### src/rtl/toy_pack.sv
// toy_pack: shared constants and types for the instruction-cache downstream path.
package toy_pack;
    localparam int MSHR_ENTRY_NUM               = 8;
    localparam int MSHR_ENTRY_INDEX_WIDTH       = $clog2(MSHR_ENTRY_NUM);
    localparam int ICACHE_DOWNSTREAM_DATA_WIDTH = 512;
    localparam int REQ_ADDR_WIDTH               = 32;
    localparam int TXNID_WIDTH                  = 8;
    localparam int OPCODE_WIDTH                 = 4;

    localparam logic [OPCODE_WIDTH-1:0] DOWNSTREAM_OPCODE = 4'h4;

    typedef logic [REQ_ADDR_WIDTH-1:0] req_addr_t;

    typedef struct packed {
        logic [OPCODE_WIDTH-1:0] opcode;
        logic [TXNID_WIDTH-1:0]  txnid;
        req_addr_t               addr;
    } downstream_txreq_t;

    typedef struct packed {
        logic [TXNID_WIDTH-1:0]                  txnid;
        logic [ICACHE_DOWNSTREAM_DATA_WIDTH-1:0] data;
    } downstream_rxdat_t;

    typedef enum logic { ARB_IDLE, ARB_ISSUE } arb_state_e;
endpackage

### src/rtl/icache_rr_arb.sv
// icache_rr_arb: combinational round-robin arbiter; the search begins at ptr and wraps.
module icache_rr_arb #(
    parameter int N  = 8,
    parameter int IW = $clog2(N)
) (
    input  logic [N-1:0]  req,
    input  logic [IW-1:0] ptr,
    output logic [N-1:0]  gnt
);
    logic [IW-1:0] k;
    logic          found;

    always_comb begin
        gnt   = '0;
        found = 1'b0;
        k     = '0;
        for (int i = 0; i < N; i++) begin
            k = IW'((int'(ptr) + i) % N);
            if (!found && req[k]) begin
                gnt[k] = 1'b1;
                found  = 1'b1;
            end
        end
    end
endmodule

### src/rtl/icache_downstream_arb.sv
// icache_downstream_arb: picks MSHR misses round-robin onto the downstream request channel
// and routes refill beats back through a one-entry fill buffer.
module icache_downstream_arb #(
    parameter int MSHR_ENTRY_NUM = toy_pack::MSHR_ENTRY_NUM,
    parameter int DATA_WIDTH     = toy_pack::ICACHE_DOWNSTREAM_DATA_WIDTH
) (
    input  logic                                       clk,
    input  logic                                       rst_n,
    input  logic [MSHR_ENTRY_NUM-1:0]                  entry_req_vld,
    input  toy_pack::req_addr_t                        entry_req_addr [MSHR_ENTRY_NUM],
    output logic [MSHR_ENTRY_NUM-1:0]                  entry_req_gnt,
    output logic                                       downstream_txreq_vld,
    input  logic                                       downstream_txreq_rdy,
    output toy_pack::downstream_txreq_t                downstream_txreq_pld,
    input  logic                                       downstream_rxdat_vld,
    output logic                                       downstream_rxdat_rdy,
    input  toy_pack::downstream_rxdat_t                downstream_rxdat_pld,
    output logic                                       fill_vld,
    input  logic                                       fill_rdy,
    output logic [toy_pack::MSHR_ENTRY_INDEX_WIDTH-1:0] fill_entry_idx,
    output logic [DATA_WIDTH-1:0]                      fill_data,
    output logic [MSHR_ENTRY_NUM-1:0]                  outstanding,
    output logic                                       err_unexp_rxdat
);
    import toy_pack::*;

    localparam int IW = MSHR_ENTRY_INDEX_WIDTH;
    localparam logic [MSHR_ENTRY_NUM-1:0] ONE = MSHR_ENTRY_NUM'(1);

    arb_state_e                state_q, state_d;
    downstream_txreq_t         pld_q, pld_d;
    logic [IW-1:0]             rr_ptr_q, rr_ptr_d, buf_idx_q, buf_idx_d, win_idx;
    logic [MSHR_ENTRY_NUM-1:0] out_q, out_d, held, elig, win_gnt, fill_clr;
    logic                      buf_vld_q, buf_vld_d, err_q, err_d;
    logic [DATA_WIDTH-1:0]     buf_data_q, buf_data_d;
    logic                      tx_hs, rx_hs, rx_ok, fill_hs, load;

    icache_rr_arb #(.N(MSHR_ENTRY_NUM), .IW(IW)) u_rr_arb (
        .req (elig),
        .ptr (rr_ptr_q),
        .gnt (win_gnt)
    );

    always_comb begin
        win_idx = '0;
        for (int i = 0; i < MSHR_ENTRY_NUM; i++) win_idx = win_gnt[i] ? IW'(i) : win_idx;
    end

    always_comb begin
        tx_hs    = (state_q == ARB_ISSUE) && downstream_txreq_rdy;
        load     = (state_q == ARB_IDLE) || tx_hs;
        // The held entry is excluded so it is never re-picked on its own handshake cycle.
        held     = (state_q == ARB_ISSUE) ? ONE << pld_q.txnid[IW-1:0] : '0;
        elig     = entry_req_vld & ~out_q & ~held;
        state_d  = load ? (|elig ? ARB_ISSUE : ARB_IDLE) : state_q;
        rr_ptr_d = (load && |elig) ? IW'((int'(win_idx) + 1) % MSHR_ENTRY_NUM) : rr_ptr_q;
        pld_d    = pld_q;
        if (load && |elig) begin
            pld_d.opcode = DOWNSTREAM_OPCODE;
            pld_d.txnid  = TXNID_WIDTH'(win_idx);
            pld_d.addr   = entry_req_addr[win_idx];
        end
        fill_hs    = buf_vld_q && fill_rdy;
        rx_hs      = downstream_rxdat_vld && (!buf_vld_q || fill_rdy);
        rx_ok      = (downstream_rxdat_pld.txnid < TXNID_WIDTH'(MSHR_ENTRY_NUM))
                     && out_q[downstream_rxdat_pld.txnid[IW-1:0]];
        fill_clr   = fill_hs ? ONE << buf_idx_q : '0;
        out_d      = (out_q | (tx_hs ? held : '0)) & ~fill_clr;
        buf_vld_d  = (rx_hs && rx_ok) || (buf_vld_q && !fill_rdy);
        buf_idx_d  = (rx_hs && rx_ok) ? downstream_rxdat_pld.txnid[IW-1:0] : buf_idx_q;
        buf_data_d = (rx_hs && rx_ok) ? downstream_rxdat_pld.data[DATA_WIDTH-1:0] : buf_data_q;
        err_d      = err_q || (rx_hs && !rx_ok);
    end

    always_ff @(posedge clk or negedge rst_n) begin
        if (!rst_n) begin
            state_q    <= ARB_IDLE;
            pld_q      <= '0;
            rr_ptr_q   <= '0;
            out_q      <= '0;
            buf_vld_q  <= 1'b0;
            buf_idx_q  <= '0;
            buf_data_q <= '0;
            err_q      <= 1'b0;
        end else begin
            state_q    <= state_d;
            pld_q      <= pld_d;
            rr_ptr_q   <= rr_ptr_d;
            out_q      <= out_d;
            buf_vld_q  <= buf_vld_d;
            buf_idx_q  <= buf_idx_d;
            buf_data_q <= buf_data_d;
            err_q      <= err_d;
        end
    end

    assign entry_req_gnt        = tx_hs ? held : '0;
    assign downstream_txreq_vld = (state_q == ARB_ISSUE);
    assign downstream_txreq_pld = pld_q;
    assign downstream_rxdat_rdy = !buf_vld_q || fill_rdy;
    assign fill_vld             = buf_vld_q;
    assign fill_entry_idx       = buf_idx_q;
    assign fill_data            = buf_data_q;
    assign outstanding          = out_q;
    assign err_unexp_rxdat      = err_q;
endmodule

### config.mk
export PLATFORM = asap7
export DESIGN_NAME = icache_downstream_arb
export DESIGN_NICKNAME = d
export VERILOG_FILES = /design/src/rtl/toy_pack.sv /design/src/rtl/icache_rr_arb.sv /design/src/rtl/icache_downstream_arb.sv
export SDC_FILE = /design/constraint.sdc
export NUM_CORES = 1
export LEC_CHECK = 0
export ABC_AREA = 1
export ABC_CLOCK_PERIOD_IN_PS = 510
export BUFFER_PORTS_ARGS = -buffer_cell BUFx2_ASAP7_75t_R
export CAP_MARGIN = 5
export CORE_AREA = 1 1 45.9 46.1
export CORNER = BC
export DETAILED_ROUTE_END_ITERATION = 10
export DIE_AREA = 0 0 46.9 47.1
export GPL_TIMING_DRIVEN = 1
export SLEW_MARGIN = 20
export SYNTH_ARGS = -nofsm -noshare
export SYNTH_HDL_FRONTEND = slang
export SYNTH_SLANG_ARGS = --single-unit
export TNS_END_PERCENT = 5
### constraint.sdc
# times in ps, capacitances in fF
create_clock -name clk -period 510 [get_ports clk]
set_input_delay 25.5 -clock clk [delete_from_list [all_inputs] [get_ports clk]]
set_output_delay 25.5 -clock clk [all_outputs]
set_load 3 [all_outputs]
# --- Yosys cells after proc, flatten, opt, wreduce, memory -nomap -nowiden ---
# Cells that the tools add are included.
word_totals:
  wordCells: 156
  ff_bits: 565
  inputBits: 789
  output_inout_bits: 579
op_classes:
  shift: 2
  reduce_logical: 38
  bitwise_logic: 16
  n_addsub: 8
  n_lt_le_gt_ge: 19
  mux: 63
op_table:
  columns: ["operator", "n"]
  rows:
  - ["$bmux W32 S3", 1]
  - ["$mux W8", 11]
  - ["$mux W32", 2]
  - ["$or A8 B8 Y8", 8]
  - ["$lt A3 B4 Y1 const B", 9]
  - ["$bmux W1 S3", 9]
  - ["$mux W1", 26]
  - ["$and A8 B8 Y8", 3]
  - ["$demux W1 S3", 8]
  - ["$ge A3 B1 Y1 const B", 8]
  - ["$not A8 Y8", 3]
  - ["$logic_and A1 B1 Y1", 23]
  - ["$shl A1 B3 Y8 const A", 2]
  - ["$add A3 B3 Y3 const B", 4]
  - ["$mux W3", 4]
  - ["$logic_not A1 Y1", 10]
  - ["$lt A8 B4 Y1 const B", 1]
  - ["$reduce_or A8 Y1", 1]
  - ["$add A3 B1 Y3 const B", 2]
  - ["$add A3 B2 Y3 const B", 2]
  - ["$ge A4 B4 Y1 const B", 1]
  - ["$logic_or A1 B1 Y1", 4]
  - ["$mux W2", 2]
  - ["$not A3 Y4", 1]
  - ["$not A1 Y1", 1]

# --- Longest topological paths before layout ---
# Gate-level depths: netlist of run 1.
logic_depth:
  ltp_word: 39
  depth_mapped: 25

# --- Hierarchy ---
# From an unflattened synthesis of run 1, not the netlist that was laid out.
unflattened:
  hier_cells: 3555
  area_unflattened_um2: 516.890
by_module_without_submodules:
  columns: ["mod", "area_per_inst_um2", "n_inst", "cells_each", "seq_area_each_um2"]
  rows:
  - ["icache_downstream_arb", 489.349, 1, 3309, 214.180]
  - ["icache_rr_arb", 27.542, 1, 246, 0.000]

# --- Least setup slack after synthesis of run 1 ---
# OpenSTA, ideal clock, no wires.
synth_path:
  kind: "reg-to-reg"
  startpoint: "reg rr_ptr_q[1]"
  endpoint: "reg pld_q, in the netlist downstream_txreq_pld[10]"
  n_path_buf: 2
  slack_ps: 89.2
  period_less_slack_ps: 420.8
  path_stages_with_launch: 23
  arrival_ps: 405.4
  cell_sequence: "DFFASRHQNx1 -> INVx2 -> NOR2x1 -> NOR2x1 -> INVx2 -> AOI21x1 -> INVx1 -> OAI21x1 -> NAND2x2 -> INVx1 -> NOR2x1 -> NAND2x1 -> NOR2x1 -> NAND2x1 -> NAND2x1 -> NOR3x1 -> NAND3x1 -> INVx1 -> AOI21x1 -> BUFx4f -> BUFx4f -> OAI21x1 -> NAND3x1"
synth_via:
  elab_chain_len: 35
  word_cells_on_any_way: 110
  classes_between: "7 x add/sub; 16 x order compare; 57 x mux; 8 x bitwise; 22 x reduce/logical"
synth_lines:
  columns: ["item", "line", "text"]
  rows:
  - ["start: declaration", "icache_downstream_arb.sv:32", "logic [IW-1:0] rr_ptr_q, rr_ptr_d, buf_idx_q, buf_idx_d, win_idx;"]
  - ["start signal: assignment", "icache_downstream_arb.sv:88", "rr_ptr_q <= rr_ptr_d;"]
  - ["branches (longest 23 deep; another with $lt A3 B4 Y1)", null, null]
  - ["$mux W8 (*)", "icache_rr_arb.sv:19", "if (!found && req[k]) begin"]
  - ["$mux W1", "icache_downstream_arb.sv:46", "for (int i = 0; i < MSHR_ENTRY_NUM; i++) win_idx = win_gnt[i] ? IW'(i) : win_idx;"]
  - ["$mux W2 (2 in series)", "icache_downstream_arb.sv:46", null]
  - ["$mux W3 (3 in series)", "icache_downstream_arb.sv:46", null]
  - ["$mux W3 (*)", "icache_downstream_arb.sv:46", null]
  - ["$not A3 Y4 (not written as such) (*)", "icache_downstream_arb.sv:61", "pld_d.addr = entry_req_addr[win_idx];"]
  - ["$bmux W32 S3 (*)", "icache_downstream_arb.sv:61", null]
  - ["$mux W32 (not written as such) (*) (2 in series)", "icache_downstream_arb.sv:61", null]
  - ["end signal: assignment", "icache_downstream_arb.sv:87", "pld_q <= pld_d;"]
  - ["end: declaration", "icache_downstream_arb.sv:31", "downstream_txreq_t pld_q, pld_d;"]
# Mark *: on every way between the ends. The select of a mux whose other input is x is not followed.
# A chain may end at the register's enable or synchronous reset.

# --- Final worst setup path of run 1 ---
layout_path:
  startpoint: "reg pld_q, in the netlist downstream_txreq_pld[32]"
  endpoint: "reg pld_q, in the netlist downstream_txreq_pld[11]"
layout_via:
  elab_chain_len: 39
  word_cells_on_any_way: 69
  classes_between: "1 x shift; 42 x mux; 10 x bitwise; 16 x reduce/logical"
layout_lines:
  columns: ["item", "line", "text"]
  rows:
  - ["$shl A1 B3 Y8 (*)", "icache_downstream_arb.sv:53", "held = (state_q == ARB_ISSUE) ? ONE << pld_q.txnid[IW-1:0] : '0;"]
  - ["$mux W8 (*)", "icache_downstream_arb.sv:53", null]
  - ["$not A8 Y8 (*)", "icache_downstream_arb.sv:54", "elig = entry_req_vld & ~out_q & ~held;"]
  - ["$and A8 B8 Y8 (*)", "icache_downstream_arb.sv:54", null]
  - ["$bmux W1 S3", "icache_rr_arb.sv:19", null]
  - ["$mux W1 (not written as such)", "icache_rr_arb.sv:19", null]
  - ["$mux W1", "icache_rr_arb.sv:19", null]
  - ["$logic_not A1 Y1", "icache_rr_arb.sv:19", null]
  - ["[... 18 more ...]", null, null]
  - ["$logic_and A1 B1 Y1", "icache_rr_arb.sv:19", null]
  - ["$mux W8", "icache_rr_arb.sv:19", null]
  - ["$mux W1", "icache_downstream_arb.sv:46", null]
  - ["$mux W2 (2 in series)", "icache_downstream_arb.sv:46", null]
  - ["$mux W3 (4 in series)", "icache_downstream_arb.sv:46", null]
  - ["$not A3 Y4 (not written as such)", "icache_downstream_arb.sv:61", null]
  - ["$bmux W32 S3", "icache_downstream_arb.sv:61", null]
  - ["$mux W32 (not written as such) (2 in series)", "icache_downstream_arb.sv:61", null]
# Mark *: on every way between the ends. The rest lies on a longest branch, timed or not. The select of a mux whose other input is x is not followed.

==> results of run 1 <==
==> sequential cells by signal, indices dropped and copies added, names as in the netlist <==
signal,cells
rr_ptr_q,3
err_unexp_rxdat,1
fill_entry_idx,3
fill_vld,1
outstanding,8
downstream_txreq_vld,1
downstream_txreq_pld,36
fill_data,512
==> per-stage QoR <==
| stage | power (mW) | util | instances | setup WS [ps] |
|---|---|---|---|---|
| after floorplan | 10.9 | - | 3867 | 89.2 |
| after global placement | 12.6 | 0.290 | 5530 | 18.7 |
| after detailed placement | 12.6 | 0.290 | 5530 | 20.0 |
| after CTS | 14.9 | 0.341 | 6717 | 1.57 |
| after global routing | 16.6 | 0.389 | 8027 | 1.08 |
| final | 16.2 | 0.389 | 8027 | 9.74 |
==> cell families (layout without fill, tap and decap cells) <==
group | Yosys count | in the layout
AOI/OAI and AO/OA | 940 | 940
xor gates and xnor gates | 1 | 1
buffers and inverters | 830 | 4574
DFF | 565 | 565
other | 2 | 573
and+or+nand+nor | 958 | 958
==> synthesized netlist by cell type <==
cell type,count
NOR3x1,14
BUFx2,141
NOR2x2,13
NAND3x1,171
BUFx6f,25
INVx3,3
AND2x2,5
BUFx5,2
INVx1,598
BUFx4f,9
TIEHIx1,1
BUFx3,42
OA21x2,11
OA22x2,8
NOR2x1,573
AOI22x1,1
AND3x1,20
OR5x1,1
XOR2x2,1
OR3x1,3
AO21x1,525
TIELOx1,1
OAI21x1,226
DFFASRHQNx1,565
OR2x2,1
NAND2x1,140
AND4x1,3
OR4x1,4
AOI211x1,1
OA211x2,1
NAND3x2,1
NAND2x2,9
AOI21x1,166
OAI22x1,1
INVx2,10
==> critical path, stage by stage, from the launching register on <==
cell         delay, ps
DFFASRHQNx1         54
BUFx6f              21
INVx3                9
NOR2x2              12
AOI21x1             17
NAND2x1             14
AOI21x1             16
OAI21x1             12
NAND2x2             17
NOR2x2              21
NAND3x2             26
NOR2x2              24
NAND2x2             21
NOR2x2              20
NAND2x2             18
NOR2x2              11
INVx1               10
NAND2x1              8
NOR2x1              12
NAND2x2             12
BUFx6f              21
AOI21x1             22
BUFx2               18
OAI21x1              8
NAND3x1             12
==> worst max path at each step <==
stage | startpoint | to | slack [ps] | depth (start not counted)
2_1_floorplan | rr_ptr_q[1]$_DFFE_PN0P_ | downstream_txreq_pld[10]$_DFFE_PN0P_ | 89 | 22
4_1_cts | downstream_txreq_pld[33]$_DFFE_PN0P_ | downstream_txreq_pld[3]$_DFFE_PN0P_ | 2 | 19
6_report | downstream_txreq_pld[32]$_DFFE_PN0P_ | downstream_txreq_pld[11]$_DFFE_PN0P_ | 10 | 24
5_1_grt | rr_ptr_q[1]$_DFFE_PN0P_ | downstream_txreq_pld[31]$_DFFE_PN0P_ | 1 | 23
3_3_place_gp | rr_ptr_q[1]$_DFFE_PN0P_ | rr_ptr_q[1]$_DFFE_PN0P_ | 19 | 23
3_5_place_dp | downstream_txreq_pld[33]$_DFFE_PN0P_ | downstream_txreq_pld[31]$_DFFE_PN0P_ | 20 | 19
==> layout make-up <==
class                   instances  share of cell area
clock buffers                  50              0.0229
repair buffers               3897               0.370
flip-flops and latches        565               0.274
multi-input cells            1899               0.248
well taps                     416              0.0155
clock inverters                16             0.00326
inverters                     611              0.0345
tie cells                     573              0.0321
==> timing repair <==
| action | CTS | global route |
|---|---|---|
| endpoints found under the hold margin | 649 | 476 |
| hold buffers | 1121 | 1299 |
| setup buffers | 0 | 11 |
| setup endpoints to repair | 0 | 31 |
==> metal layers <==
| metal | up-vias | share of wire |
|---|---|---|
| M5 | 20 | 0.064 |
| M3 | 5172 | 0.44 |
| M7 | - | 0 |
| M2 | 27600 | 0.32 |
| M1 | 18300 | - |
| M4 | 1033 | 0.17 |
| M6 | 12 | 0.0011 |
==> power breakdown <==
group	switching, mW	total (mW)	internal, mW
logic	6.93	11.5	4.59
clock network	0.705	1.78	1.07
registers	0.429	2.87	2.44
total	8.06	16.2	8.10
==> summary.txt, run 1 <==
CTS
  – Root Buffer: BUFx16f
  – Post-cts gate resize count: 0
  – Longest Clk Path Bufs: 3
  – Sink count of the clock tree: 565
  – CTS buffer count: 37
  – CTS tree: built
  – Worst-skew pair later-pin latency: 75 ps
  – Max H-tree Level: 2
  – Clock slew at reported path FFs: roughly 19 ps

Final layout
  – Nets: 8373
  – Finished Cell Area: 782 sq um
  – Most frequent cells in the layout: BUFx2, INVx1, NOR2x1
  – Sequential cell area: 214 sq um
  – Ratio of cells with drive above 1 in the final layout: 0.530
  – Area of the multi-input gates: between 150 and 200 sq um
  – Filler instances: between 8000 and 9000
  – Antenna diodes: 0
  – Area delta synth->final: 72.3%
  – Commonest non-fill, non-tap cell in the layout: BUFx2

Logic synthesis
  – Synth Instances: 3296
  – Synth top area share: 0.472
  – Mapped cell area: 454 sq um
  – Ys Warns: 1
  – Simple-gate share of the synthesized area: 0.218
  – Compound-Gate Fraction of Synth Area: 0.208
  – Leading area contributor after synthesis: DFFASRHQNx1
  – #FFs+latches synth: roughly 570
  – Seq/Total Area, Yosys: 0.472
  – Adder-cell share of the synthesized area: 0
  – XOR/XNOR share of the synthesized area: 0.000353
  – Combinational family with the most area after synthesis: simple AND/OR/NAND/NOR gates
  – Post-synth cell types: 35
  – Synthesized area per cell: 0.138 sq um
  – Synth area leaders: DFFASRHQNx1, NOR2x1, AO21x1

Place
  – Post-Place Cell Area: 583 sq um
  – Post-DP HPWL: 17500 um
  – Final Wtd Congestion: around 0.68
  – Port bufs: about 1400

Global routing
  – All-Layer GR Usage: 0.112
  – M4 Track Usage GR: 0.0745
  – Most used routing layer: M2
  – First-pass GRT wire length: approximately 29000 um
  – M3 usage: 0.200
  – Vias in the first global route: about 40000
  – Grt M2 use: 0.236
  – GRT overflow: 0
  – Largest net degree at the start of global routing: between 80 and 90

Routing
  – Final wirelength: 23000 um
  – DRC Markers: 0
  – Vias per inst: between 6 and 7
  – Drt wl/cell: 2.87 um
  – M3 routed WL: 10200 um
  – Routed wl M4: 3990 um
  – Via Count: 52100
  – Routed length on M2: between 7000 and 8000 um
  – Pre-antenna DRT Iters: 6
  – Initial detailed-routing violation count: 1229
  – Final ANT Viol Nets: 0

STA
  – Minimum clock period: 500 ps
  – Max Fclk: roughly 2000 MHz
  – Final worst path period share: 0.981
  – # setup viols final: 0
  – Slew headroom: 0.304
  – Least-Margin Pin Slew: roughly 220 ps
  – RSZ-0062 raised after global routing: false
  – Slew Limit Fails: 0
  – Hold Fails Final Rpt: 2
  – Hold slack: -0.529 ps
  – Fin Setup TNS: 0 ps
  – Clock Skew: between 10 and 15 ps

Worst setup path
  – FF-to-FF path depth: 24
  – RR Endpoint: downstream_txreq_pld[11]$_DFFE_PN0P_
  – Worst EP required: 565 ps
  – WP data arrival: around 550 ps
  – CP Max Fanout: 33
  – Crit path capture type: flip-flop
  – R2R setup slack: about 9.7 ps
  – CP Class: flip-flop to flip-flop
  – CP Launch Type: flip-flop
  – Worst R2R Start: downstream_txreq_pld[32]$_DFFE_PN0P_

Pwr
  – Maximum vdd drop: roughly 0.021 V
  – Pleak: between 400 and 500 nW
  – Power Density: 20700 nW/um^2

Die
  – Io pins: 1368
  – # rows: ~170
  – Core footprint: 2010 sq um
  – Initial core utilization: 0.226
  – DIE HEIGHT: 47.1 um
  – Die area: 2210 sq um
  – Die width: 46.9 um

Hold path
  – Min-delay worst type: primary input to flip-flop
  – Worst hold start: downstream_rxdat_pld[431]
  – Hold Path Depth: 5
  – WHS Endpoint: fill_data[431]$_DFFE_PN0P_

Outcome
  – Status: finished with violations
  – Violated checks: hold timing

Job
  – Number of max-cap violations: 0
Note: power is estimated with default switching activity, not from simulation.
==> run 2: changes to the inputs <==
ABC_AREA = unset   (was 1)
CORE_AREA = 1 1 45.2 45.4   (was 1 1 45.9 46.1)
DIE_AREA = 0 0 46.2 46.4   (was 0 0 46.9 47.1)
GPL_TIMING_DRIVEN = unset   (was 1)
==> summary.txt, run 2 <==
Final layout
  – Final core utilization: 0.359 (-0.0294)
  – Ratio of cells with drive above 1 in the final layout: 0.618 (+0.0882)
  – Antenna diodes: 0 (unchanged)
  – Most frequent cells in the layout: BUFx2, AND2x2, INVx1
  – Commonest non-fill, non-tap cell in the layout: BUFx2
  – Area delta synth->final: 69.1%
  – Sequential cell area: 214 sq um (unchanged)
  – Area of the multi-input gates: 161 sq um (-17%)
  – Nets: 7515 (-10%)
  – Filler instances: 8905 (+0.34%)
  – Largest register FFs: 512 (unchanged)
  – Finished Cell Area: 703 sq um (-10%)

STA
  – Max Fclk: 2040 MHz (+2.0%)
  – Least-Margin Pin Slew: 226 ps (+3.41 ps)
  – Slew headroom: 0.294 (-0.0107)
  – Hold slack: 2.52 ps (+3.05 ps)
  – Slew Limit Fails: 0 (unchanged)
  – Minimum clock period: 491 ps (-9.71 ps)
  – Clock Skew: 7.13 ps (-4.80 ps)
  – Fin Setup TNS: 0 ps (unchanged)
  – # setup viols final: 0 (unchanged)
  – Hold Fails Final Rpt: 0 (-2)
  – RSZ-0062 raised after global routing: false
  – Final worst path period share: 0.962 (-0.0190)

Die
  – Io pins: 1368 (unchanged)
  – Die area: 2140 sq um (-3.0%)
  – Core footprint: 1960 sq um (-2.8%)
  – # rows: 164 (-1.2%)
  – Die width: 46.2 um (-1.5%)
  – DIE HEIGHT: 46.4 um (-1.5%)
  – Initial core utilization: 0.212 (-0.0131)

Worst setup path
  – Slowest cell delay on critical path: 62 ps (+8 ps)
  – CP Class: flip-flop to flip-flop
  – CP Max Fanout: 22 (-33%)
  – Crit path capture type: flip-flop
  – R2R setup slack: 19 ps (+10 ps)
  – Top delay family on crit path: simple AND/OR/NAND/NOR gates
  – Worst R2R Start: rr_ptr_q[1]$_DFFE_PN0P_
  – FF-to-FF path depth: 16 (-33%)
  – Bufs and invs on worst path: 6 (+1)
  – Cell Chain, Critical Path: BUFx6f > INVx1 > BUFx3 > AOI221x1 > OR4x2 > AND3x2 > AND3x2 > AO221x1 > OR4x1 > OR4x1 > BUFx6f > OAI22x1 > BUFx2 > OAI21x1 > BUFx2 > OA211x2
  – WP data arrival: 552 ps (-3 ps)
  – Worst EP required: 571 ps (+6 ps)
  – Worst path slowest cell: OR4x1
  – RR Endpoint: downstream_txreq_pld[13]$_DFFE_PN0P_
  – CP Launch Type: flip-flop

Logic synthesis
  – Ys Warns: 1 (unchanged)
  – Mapped cell area: 416 sq um (-8.4%)
  – Leading area contributor after synthesis: DFFASRHQNx1
  – Ys flop type: DFFASRHQNx1
  – Synth area leaders: DFFASRHQNx1, AND2x2, AO21x1
  – Share of synthesized registers carrying an async set or reset: 1.00 (unchanged)
  – Seq/Total Area, Yosys: 0.515 (+0.0433)
  – Post-synth cell types: 50 (+43%)
  – Synth Instances: 2995 (-9.1%)
  – Cell with the most instances after synthesis: AND2x2
  – Synthesized area per cell: 0.139 sq um (+0.80%)
  – Synth top area share: 0.515 (+0.0433)
  – Most frequent cells after synthesis: AND2x2, INVx1, DFFASRHQNx1, AO21x1, BUFx2
  – #FFs+latches synth: 565 (unchanged)

Outcome
  – Status: completed

Global routing
  – First-pass GRT wire length: 27100 um (-6.6%)
  – GRT overflow: 0 (unchanged)
  – All-Layer GR Usage: 0.107 (-0.00518)
  – Vias in the first global route: 38700 (-4.2%)
  – Largest net degree at the start of global routing: 73 (-9.9%)

Routing
  – Vias per inst: 6.41 (-1.1%)
  – Drt wl/cell: 2.86 um (-0.19%)
  – Final ANT Viol Nets: 0 (unchanged)
  – Initial detailed-routing violation count: 1003 (-18%)
  – Pre-antenna DRT Iters: 4 (-2)
  – DRC Markers: 0 (unchanged)
  – Via Count: 45900 (-12%)
  – Final wirelength: 20500 um (-11%)

CTS
  – Clock slew at reported path FFs: 14 ps (-5 ps)
  – CTS tree: built
  – Worst-skew pair later-pin latency: 72 ps (-3 ps)
  – Root Buffer: BUFx16f
  – Longest Clk Path Bufs: 3 (unchanged)
  – Max H-tree Level: 2 (unchanged)
  – CTS buffer count: 36 (-2.7%)
  – Sink count of the clock tree: 565 (unchanged)

Pwr
  – Maximum vdd drop: 0.0130 V (-37%)
  – Power Density: 13100 nW/um^2 (-37%)
  – Pleak: 389 nW (-8.9%)
  – Total Power: 9.22 mW (-43%)

Hold path
  – Worst hold start: downstream_rxdat_pld[84]
  – WHS Endpoint: fill_data[84]$_DFFE_PN0P_
  – Min-delay worst type: primary input to flip-flop
  – Hold Path Depth: 5 (unchanged)

Place
  – Post-DP HPWL: 15600 um (-11%)
  – Port bufs: 1359 (unchanged)
  – Post-Place Cell Area: 545 sq um (-6.5%)
  – Final Wtd Congestion: 0.667 (-2.1%)

Job
  – Number of max-cap violations: 0 (unchanged)
-- run 2: changes by cell type in the layout (fill, tap and decap cells not counted), moves of 99 or more --
cell / previous run / this run
NOR2x1: 571 / 13
NAND2x1: 138 / 39
BUFx2: 3784 / 3235
OAI21x1: 226 / 38
NAND3x1: 171 / 3
AND2x2: 5 / 662
AOI21x1: 166 / 11
-- run 2: final cells by class --
class	count	area share
timing repair buffer	3316	0.348
sequential	565	0.305
multi-input combinational	1646	0.229
inverter	588	0.0367
tie	573	0.0357
clock buffer	49	0.0243
tap	411	0.0171
clock inverter	16	0.00417
-- run 2: worst reg2reg max path: cells and delay by family (launching register included) --
kind,cells,stage delay [ps]
flip-flops,1,49
buffers and inverters,6,137
AND/OR/NAND/NOR,5,190
AO/OA/AOI/OAI,5,104
-- run 2: logic make-up (layout without fill, tap and decap cells) --
logic type / Yosys count / count (layout) / share of synthesized area
XOR/XNOR: 3 / 3 / 0.00119
AO/OA/AOI/OAI: 774 / 775 / 0.196
other: 2 / 573 / 0.000211
flip-flops: 565 / 565 / 0.515
buffers and inverters: 783 / 3969 / 0.0985
AND/OR/NAND/NOR: 868 / 868 / 0.189
-- run 2: how the worst max path moves through the flow --
stage / start / end / slack [ps] / depth (start not counted)
after floorplan: downstream_txreq_pld[34]$_DFFE_PN0P_ / downstream_txreq_pld[10]$_DFFE_PN0P_ / 88 / 14
after global placement: downstream_txreq_pld[33]$_DFFE_PN0P_ / downstream_txreq_pld[25]$_DFFE_PN0P_ / 21 / 13
after detailed placement: downstream_txreq_pld[33]$_DFFE_PN0P_ / downstream_txreq_pld[31]$_DFFE_PN0P_ / 13 / 13
after CTS: downstream_txreq_pld[33]$_DFFE_PN0P_ / downstream_txreq_pld[26]$_DFFE_PN0P_ / 8 / 13
after global routing: downstream_txreq_vld$_DFFE_PN0P_ / downstream_txreq_pld[13]$_DFFE_PN0P_ / 7 / 16
final: rr_ptr_q[1]$_DFFE_PN0P_ / downstream_txreq_pld[13]$_DFFE_PN0P_ / 19 / 16
-- run 2: per-layer routing --
| layer | vias to the layer above | track usage | wire (um) |
|---|---|---|---|
| M1 | 16400 | - | - |
| M6 | 6 | 0.000201 | 47 |
| M5 | 20 | 0.0529 | 1500 |
| M2 | 24300 | 0.206 | 6450 |
| M7 | - | 0 | 4 |
| M4 | 930 | 0.0847 | 3570 |
| M3 | 4275 | 0.190 | 8930 |
-- run 2: report_power, final --
part	switching, mW	total, mW	leakage (nW)	internal (mW)
registers	0.126	1.95	61.6	1.82
logic	2.97	5.54	309	2.57
clock network	0.707	1.73	19.0	1.02
total	3.80	9.22	389	5.42
-- run 2: timing repair --
action | 4_1_cts | 5_1_grt
setup buffers | 0 | 6
endpoints found under the setup margin | 0 | 30
hold endpoints to repair | 642 | 293
hold buffers | 1061 | 811
resized for setup | 0 | 1
-- run 2: stage by stage --
stage / setup slack (ps) / cells
after floorplan: 88.1 / 3566
after global placement: 21.5 / 5219
after detailed placement: 13.3 / 5220
after CTS: 7.62 / 6346
after global routing: 7.02 / 7164
final: 19.5 / 7164
==> run 3: changes to the inputs <==
ABC_CLOCK_PERIOD_IN_PS = 495   (was 510)
CORE_AREA = 1 1 46.1 46.3   (was 1 1 45.2 45.4)
DIE_AREA = 0 0 47.1 47.3   (was 0 0 46.2 46.4)
clock period = 495 ps   (was 510 ps; I/O delays follow)
==> summary.txt, run 3 (synthesized netlist as in run 2, its figures left out) <==
CTS
  – Max H-tree Level: 2 (unchanged)
  – Clock slew at reported path FFs: 14 ps (about the same)
  – Worst-skew pair later-pin latency: 78 ps (+7 ps)
  – Sink count of the clock tree: 565 (unchanged)
  – CTS tree: built
  – Longest Clk Path Bufs: 3 (unchanged)
  – Root Buffer: BUFx16f
  – CTS buffer count: 35 (-2.8%)

Final layout
  – Largest register FFs: 512 (unchanged)
  – Final core utilization: 0.352 (-0.00767)
  – Antenna diodes: 0 (unchanged)
  – Ratio of cells with drive above 1 in the final layout: 0.626 (+0.00782)
  – Most frequent cells in the layout: BUFx2, AND2x2, INVx1
  – Finished Cell Area: 714 sq um (+1.6%)
  – Area delta synth->final: 71.8%
  – Nets: 7656 (+1.9%)
  – Commonest non-fill, non-tap cell in the layout: BUFx2

Worst setup path
  – Crit path capture type: flip-flop
  – RR Endpoint: downstream_txreq_pld[12]$_DFFE_PN0P_
  – Cell Chain, Critical Path: BUFx3 > INVx2 > OR4x2 > AOI22x1 > AO221x1 > AO22x1 > AND5x1 > AOI211x1 > AND4x2 > BUFx6f > AND4x1 > AOI211x1 > BUFx2 > OAI21x1 > OA211x2
  – Worst EP required: 555 ps (-16 ps)
  – CP Class: flip-flop to flip-flop
  – WP data arrival: 553 ps (+2 ps)
  – Slowest cell delay on critical path: 50 ps (-12 ps)
  – Top delay family on crit path: simple AND/OR/NAND/NOR gates
  – Most used cell, CP: AOI211x1
  – Worst R2R Start: downstream_txreq_pld[33]$_DFFE_PN0P_
  – R2R setup slack: 2 ps (-17 ps)
  – CP Max Fanout: 47 (+110%)
  – Bufs and invs on worst path: 4 (-2)
  – FF-to-FF path depth: 15 (-1)
  – CP Launch Type: flip-flop
  – Worst path slowest cell: OR4x2

STA
  – RSZ-0062 raised after global routing: false
  – Least-Margin Pin Slew: 212 ps (-14.3 ps)
  – Clock Skew: 14.6 ps (+7.47 ps)
  – Hold slack: 4.74 ps (+2.22 ps)
  – Final worst path period share: 0.995 (+0.0334)
  – Slew headroom: 0.338 (+0.0446)
  – Hold Fails Final Rpt: 0 (unchanged)
  – Fin Setup TNS: 0 ps (unchanged)
  – Slew Limit Fails: 0 (unchanged)
  – # setup viols final: 0 (unchanged)
  – Max Fclk: 2030 MHz (-0.43%)
  – Minimum clock period: 493 ps (+2.12 ps)

Place
  – Port bufs: 1359 (unchanged)
  – Post-Place Cell Area: 545 sq um (about the same)
  – Final Wtd Congestion: 0.656 (-1.8%)
  – Post-DP HPWL: 16000 um (+2.1%)

Hold path
  – Hold Path Depth: 5 (unchanged)
  – Min-delay worst type: primary input to flip-flop
  – WHS Endpoint: fill_data[421]$_DFFE_PN0P_
  – Worst hold start: downstream_rxdat_pld[421]

Routing
  – Drt wl/cell: 2.87 um (+0.24%)
  – Pre-antenna DRT Iters: 6 (+2)
  – Via Count: 47400 (+3.1%)
  – Vias per inst: 6.48 (+1.0%)
  – Final wirelength: 21000 um (+2.3%)
  – M3 routed WL: 9350 um (+4.7%)
  – Final ANT Viol Nets: 0 (unchanged)
  – Routed wl M4: 3490 um (-2.3%)
  – Routed length on M2: 6590 um (+2.2%)
  – DRC Markers: 0 (unchanged)
  – Initial detailed-routing violation count: 1027 (+2.4%)
  – Max layer used: M7

Global routing
  – Largest net degree at the start of global routing: 101 (+38%)
  – Vias in the first global route: 38700 (+0.034%)
  – First-pass GRT wire length: 27100 um (+0.23%)
  – All-Layer GR Usage: 0.104 (-0.00303)
  – GRT overflow: 0 (unchanged)

Die
  – Die width: 47.1 um (+1.9%)
  – Core footprint: 2030 sq um (+3.8%)
  – # rows: 167 (+1.8%)
  – Die area: 2230 sq um (+3.9%)
  – Initial core utilization: 0.205 (-0.00782)
  – Io pins: 1368 (unchanged)
  – DIE HEIGHT: 47.3 um (+1.9%)

Pwr
  – Maximum vdd drop: 0.0100 V (-23%)
  – Power Density: 13400 nW/um^2 (+2.3%)
  – Pleak: 395 nW (+1.5%)

Job
  – Number of max-cap violations: 0 (unchanged)

Outcome
  – Status: completed
[run 3: metrics by stage]
step	setup WS, ps	power (mW)	instances
CTS	2.75	9.04	6353
global route	0.147	9.85	7312
global placement	21.5	6.98	5226
detailed placement	14.4	7.01	5226
finish	2.33	9.58	7312
floorplan	73.1	5.85	3566
[run 3: layout make-up]
type,count,area [sq um]
fillers,9069,1320
repair buffers,3458,255
flip-flops and latches,565,214
multi-input cells,1646,161
inverters,588,25.8
tie cells,573,25.1
clock buffers,51,17.0
well taps,418,12.2
clock inverters,13,3.41
[run 3: where the power goes]
group          internal, mW  total [mW]  switching, mW
registers              1.87        2.01          0.133
clock network          1.04        1.76          0.715
logic                  2.73        5.82           3.08
[run 3: timing repair]
| item | 4_1_cts | 5_1_grt |
|---|---|---|
| hold endpoints to repair | 647 | 286 |
| pin swaps | 0 | 10 |
| endpoints found under the setup margin | 19 | 24 |
| resized for setup | 0 | 3 |
| cloned | 0 | 1 |
| hold buffers | 1061 | 951 |
| setup buffers | 2 | 5 |
[run 3: routing by layer]
layer | track usage | vias to the layer above
M4 | 0.0743 | 961
M2 | 0.201 | 25000
M1 | - | 16700
M6 | 0 | 10
M7 | 0.00212 | -
M3 | 0.195 | 4743
M5 | 0.0434 | 12
[run 3: how the worst max path moves through the flow]
| stage | slack, ps | to | from | cells past startpoint |
|---|---|---|---|---|
| 2_1_floorplan | 73 | downstream_txreq_pld[10]$_DFFE_PN0P_ | downstream_txreq_pld[34]$_DFFE_PN0P_ | 14 |
| 3_3_place_gp | 21 | downstream_txreq_pld[17]$_DFFE_PN0P_ | downstream_txreq_pld[34]$_DFFE_PN0P_ | 13 |
| 3_5_place_dp | 14 | downstream_txreq_pld[3]$_DFFE_PN0P_ | downstream_txreq_pld[34]$_DFFE_PN0P_ | 13 |
| 4_1_cts | 3 | downstream_txreq_pld[15]$_DFFE_PN0P_ | downstream_txreq_pld[33]$_DFFE_PN0P_ | 14 |
| 5_1_grt | 0.1 | downstream_txreq_pld[8]$_DFFE_PN0P_ | rr_ptr_q[1]$_DFFE_PN0P_ | 14 |
| 6_report | 2 | downstream_txreq_pld[12]$_DFFE_PN0P_ | downstream_txreq_pld[33]$_DFFE_PN0P_ | 15 |
[run 3: worst register-to-register path: cells and delay by family, from the launching register on]
kind | cells | stage delay (ps)
DFF | 1 | 39
AOI/OAI and AO/OA | 7 | 149
buffers and inverters | 4 | 88
and+or+nand+nor | 4 | 200
